<file path="src/rtl/memory_pkg.sv">
// Shared types and default parameter values for the memory_param block.
package memory_pkg;

  typedef enum logic {
    CLEAR = 1'b0,
    READY = 1'b1
  } state_t;

  localparam int DEFAULT_WIDTH     = 8;
  localparam int DEFAULT_DEPTH     = 8;
  localparam bit DEFAULT_BYPASS    = 1'b0;
  localparam int DEFAULT_CLEAR_VAL = 0;

endpackage

</file>
<file path="src/rtl/memory_param.sv">
// Parameterised single-clock register-array memory with a post-reset clear sweep,
// one-cycle registered read, optional write-to-read bypass and range-error flag.
module memory_param
  import memory_pkg::*;
#(
  parameter int               WIDTH     = DEFAULT_WIDTH,
  parameter int               DEPTH     = DEFAULT_DEPTH,
  parameter bit               BYPASS    = DEFAULT_BYPASS,
  parameter logic [WIDTH-1:0] CLEAR_VAL = WIDTH'(DEFAULT_CLEAR_VAL),
  localparam int              AW        = (DEPTH > 2) ? $clog2(DEPTH) : 1
) (
  input  logic             clock,
  input  logic             reset_n,
  input  logic             write,
  input  logic [AW-1:0]    addr_w,
  input  logic [WIDTH-1:0] datain,
  input  logic             read,
  input  logic [AW-1:0]    addr_r,
  output logic [WIDTH-1:0] dataout,
  output logic             rvalid,
  output logic             ready,
  output logic             err
);

  // Address checks use one extra bit so DEPTH itself is representable.
  localparam logic [AW:0] LIMIT   = (AW+1)'(DEPTH);
  localparam logic [AW:0] LAST    = (AW+1)'(DEPTH - 1);
  localparam logic [AW:0] PTR_ONE = (AW+1)'(1);

  logic [WIDTH-1:0] mem [DEPTH];

  state_t      state;
  logic [AW:0] ptr;

  logic             accept;
  logic             w_ok;
  logic             r_ok;
  logic             w_bad;
  logic             r_bad;
  logic             same_addr;
  logic             mem_we;
  logic [AW-1:0]    mem_wa;
  logic [WIDTH-1:0] mem_wd;

  // The single write port is shared between the clear sweep and user writes.
  always_comb begin
    accept    = (state == READY);
    w_ok      = ({1'b0, addr_w} < LIMIT);
    r_ok      = ({1'b0, addr_r} < LIMIT);
    w_bad     = accept && write && !w_ok;
    r_bad     = accept && read && !r_ok;
    same_addr = write && w_ok && (addr_w == addr_r);
    mem_we    = 1'b0;
    mem_wa    = addr_w;
    mem_wd    = datain;
    if (reset_n) begin
      if (state == CLEAR) begin
        mem_we = 1'b1;
        mem_wa = ptr[AW-1:0];
        mem_wd = CLEAR_VAL;
      end else if (write && w_ok) begin
        mem_we = 1'b1;
      end
    end
  end

  always_ff @(posedge clock) begin
    if (mem_we) begin
      mem[mem_wa] <= mem_wd;
    end
  end

  always_ff @(posedge clock) begin
    if (!reset_n) begin
      state   <= CLEAR;
      ptr     <= '0;
      ready   <= 1'b0;
      dataout <= '0;
      rvalid  <= 1'b0;
      err     <= 1'b0;
    end else begin
      err    <= w_bad || r_bad;
      rvalid <= accept && read;
      unique case (state)
        CLEAR: begin
          ptr <= ptr + PTR_ONE;
          if (ptr == LAST) begin
            state <= READY;
            ready <= 1'b1;
          end
        end
        READY: begin
          // Bypass only matters when the write is in range and hits the read address.
          if (read) begin
            if (!r_ok) begin
              dataout <= '0;
            end else if (BYPASS && same_addr) begin
              dataout <= datain;
            end else begin
              dataout <= mem[addr_r];
            end
          end
        end
      endcase
    end
  end

endmodule

</file>
<file path="config.mk">
export PLATFORM = ihp-sg13g2
export DESIGN_NAME = memory_param
export DESIGN_NICKNAME = d
export VERILOG_FILES = /design/src/rtl/memory_pkg.sv /design/src/rtl/memory_param.sv
export SDC_FILE = /design/constraint.sdc
export NUM_CORES = 1
export LEC_CHECK = 0
export BUFFER_PORTS_ARGS = -buffer_cell sg13g2_buf_2
export CAP_MARGIN = 20
export CORE_MARGIN = 20
export CORE_UTILIZATION = 40
export DETAILED_ROUTE_END_ITERATION = 6
export PLACE_DENSITY = 0.6
export SYNTH_ARGS = -nofsm -noshare
export SYNTH_HDL_FRONTEND = slang
export SYNTH_SLANG_ARGS = --single-unit
</file>
<file path="constraint.sdc">
create_clock -name clock -period 3.25 [get_ports clock]
set_input_delay 0 -clock clock [delete_from_list [all_inputs] [get_ports clock]]
set_output_delay 0 -clock clock [all_outputs]
set_load 0.05 [all_outputs]
</file>
==> impl_metrics.yaml <==
outcome:
  status: "finished with violations"
  violations: "max-fanout violations"
timing:
  finClkSkew_ps: 3.757
  max_freq_ghz: 0.6952
  drv_fanout: 1
  finalHoldViolCount: 0
  fin_crit_ps: 1438
  report.final.slew_viol_count: 0
  finalCritPeriodShare: 0.4426
  holdWs_ps: 31.17
  setup_viol: 0
  worst_slack_ps: 1812
  finalSetupTns_ps: 0
  slew_headroom: 0.8503
  rsz0062_at_grt: "no"
  worst_pin_slew_ps: 375.3
pwr:
  vdd.ir_drop.worst_mv: 1.831
  sequentialPowerShare: 0.649
  finalPower_mw: 2.535
  p_int_mw: 2.123
  p_comb_frac: 0.108
  switching_share: 0.1623
  power_switching_mw: 0.4114
  clkPwrFrac: 0.244
  cellPowerDensity_nw_per_um2: 318.0
  leakagePower_nw: 562.9
min_path:
  min_path_cells: 3
  holdPathEnd: "mem[3][3]"
  hold_path.startpoint: "datain[3]"
  worstHoldPathType: "in2reg"
clock_network:
  insertion_delay_ps: 330
  cts_root_buf: "buf_4"
  cts_max_path_buffers: 2
  clock-sinks: 79
  cts_resized: 0
  cts_tree: "built"
  cts.htree.levels: 4
  cts_made_buffers: 17
  clkTransAtPathRegs_ps: 40
floorplan:
  boundaryPins: 29
  start_util: 0.4207
  taps: 0
  die_h_um: 170.9
  die_w_um: 170.9
  dieArea_um2: 29200
  num_rows: 33
  core-area_um2: 16290
drt:
  maxUsedRoutingLayer: "Metal4"
  vias_per_cell: 5.489
  drc: 0
  wl_metal3_um: 5148
  route.metal4.wl_um: 30
  ant_nets: 0
  drtIter0Drc: 81
  wl_per_cell_um: 25.72
  drt-total-wl_um: 10980
  vias: 2344
  drt_first_pass_iters: 4
  wl_metal2_um: 5805
finish:
  final_cells: 427
  final_core_util: 0.4894
  final_area_um2: 7971
  areaGrowthSynthToFinish_pct: 16.34
  fin_nets: 446
  num_antenna_cells: 0
  final_layout_size_suffix_gt1_frac: 0.1148
setup_path:
  path_cells: "nand2b_2 -> buf_1 -> mux2_1 -> nand2b_1 -> mux2_1"
  crit_top_cell: "mux2_1"
  crit_family: "simple AND/OR/NAND/NOR gates"
  rr_worst_depth: 5
  critPathMaxStageDelay_ps: 310
  crit_required_ps: 3460
  r2r_end: "mem[1][4]"
  rrSetupSlack_ps: 1810
  critPathKind: "reg2reg"
  reg2reg_from: "accept"
  crit_cells: 5
  slowest_stage: "nand2b_1"
  arrival_ps: 1650
  path_buf_inv: 1
  worst_setup_path_end_kind: "flip-flop"
  critPathMaxFanout: 8
  cp-start-kind: "flip-flop"
place:
  io_buffers: 27
  hpwl_um: 7878
  gp_congestion: 0.4681
  placed_area_um2: 7541
  pre_cts_ws_ps: 1808
  place_inst: 407
logic_synthesis:
  synth_area_per_cell_um2: 21.82
  yosysUniqueCellTypes: 27
  yosysWarnings: 1
  ys_seq_elements: 79
  synth.area.top_cells: "dfrbpq_1 56%, mux2_1 17%, o21ai_1 5.7%, nand2b_1 4.6%, mux4_1 4.4%"
  syn_area_um2: 6851
  ys_seq_area_frac: 0.5649
  synth_top_area_cell: "dfrbpq_1"
  synth_top_area_frac: 0.5649
  netlist_instances: 314
grt:
  track_usage: 0.05408
  grt_start_max_net_pins: 17
  antenna_found_initial: 0
  grt_overflow: 0
  grt_first_pass_wirelength_um: 17090
  grt_pass1_vias: 2597
run:
  cap_violations: 0
[routing by layer]
metal / vias to the layer above / global-route usage
Metal4: 0 / 0
Metal3: 10 / 0.09246
Metal1: 1302 / -
Metal2: 1032 / 0.1276
Metal5: - / 0
[area by class of cell]
class | count | area [um^2]
tie cells | 80 | 580.6
clock inverters | 1 | 5.443
flip-flops and latches | 79 | 3870
inverters | 2 | 10.89
multi-input cells | 204 | 2725
repair buffers | 44 | 386.5
clock buffers | 17 | 391.9
fillers | 926 | 8315
[cells in the final DEF (no fill, tap or decap)]
cell           synthesis  final
nor3_1                 1      1
xor2_1                 1      1
tielo                  1      1
nor2_2                 2      2
nor2_1                 7      7
and3_1                 1      1
nand2b_2               1      1
a21o_1                 3      3
a21oi_1               10     10
nand3b_1               5      5
nand2_1                4      4
nand2b_1              35     35
a21oi_2                2      2
nor2b_1                3      3
buf_1                 22     15
and2_1                10     10
buf_2                  2     27
dlygate4sd3_1          0      2
dfrbpq_1              79     79
tiehi                  1     79
buf_8                  1     16
xnor2_1                1      1
mux4_1                 8      8
inv_1                  2      3
or2_1                  1      1
o21ai_1               43     43
mux2_1                66     66
buf_4                  2      1
[registers in the layout, summed over array words and instances, names as in the netlist]
register / count
ptr: 4
mem: 64
ready: 1
dataout: 8
rvalid: 1
accept: 1
[worst reg2reg max path: cells and delay by family, from the launching register on]
kind | cells | stage delay (ps)
buffers and inverters | 1 | 200
DFF | 1 | 200
and+or+nand+nor | 2 | 490
muxes | 2 | 420
[cell families (layout without fill, tap and decap cells)]
logic type,Yosys count,in the layout,synth area share
flip-flops,79,79,0.5649
multiplexers,74,74,0.2193
AND/OR/NAND/NOR,70,70,0.09428
AO/OA/AOI/OAI,58,58,0.07998
buffers and inverters,29,64,0.03522
other,2,80,0.002119
XOR/XNOR,2,2,0.004237
[how the worst max path moves through the flow]
stage                     startpoint         to  slack [ps]
after floorplan               accept  mem[7][0]        2140
final                         accept  mem[1][4]        1810
after detailed placement      accept  mem[1][4]        1810
after global routing          accept  mem[1][4]        1710
after global placement        accept  mem[0][4]        1800
after CTS                     accept  mem[0][1]        1790
[synth_stat cells, drive strengths merged]
cell    instances
and2           10
inv             2
a21oi          12
a21o            3
mux4            8
mux2           66
nor2            9
buf            27
nand3b          5
nor2b           3
or2             1
xnor2           1
tiehi           1
dfrbpq         79
o21ai          43
nand2b         36
nor3            1
nand2           4
and3            1
xor2            1
tielo           1
[power by group through the flow]
| stage | logic (mW) | registers [mW] | clock network [mW] |
|---|---|---|---|
| floorplan | 0.230 | 1.64 | 0 |
| global placement | 0.268 | 1.66 | 0 |
| detailed placement | 0.272 | 1.66 | 0 |
| CTS | 0.276 | 1.65 | 0.633 |
| global route | 0.302 | 1.66 | 0.667 |
| finish | 0.273 | 1.64 | 0.617 |
[timing repair]
item                                   in CTS  in global routing
endpoints found under the hold margin       8                  0
hold buffers                                2                  0
setup buffers                               0                  0
No activity file was read; power rests on OpenSTA's default activity.
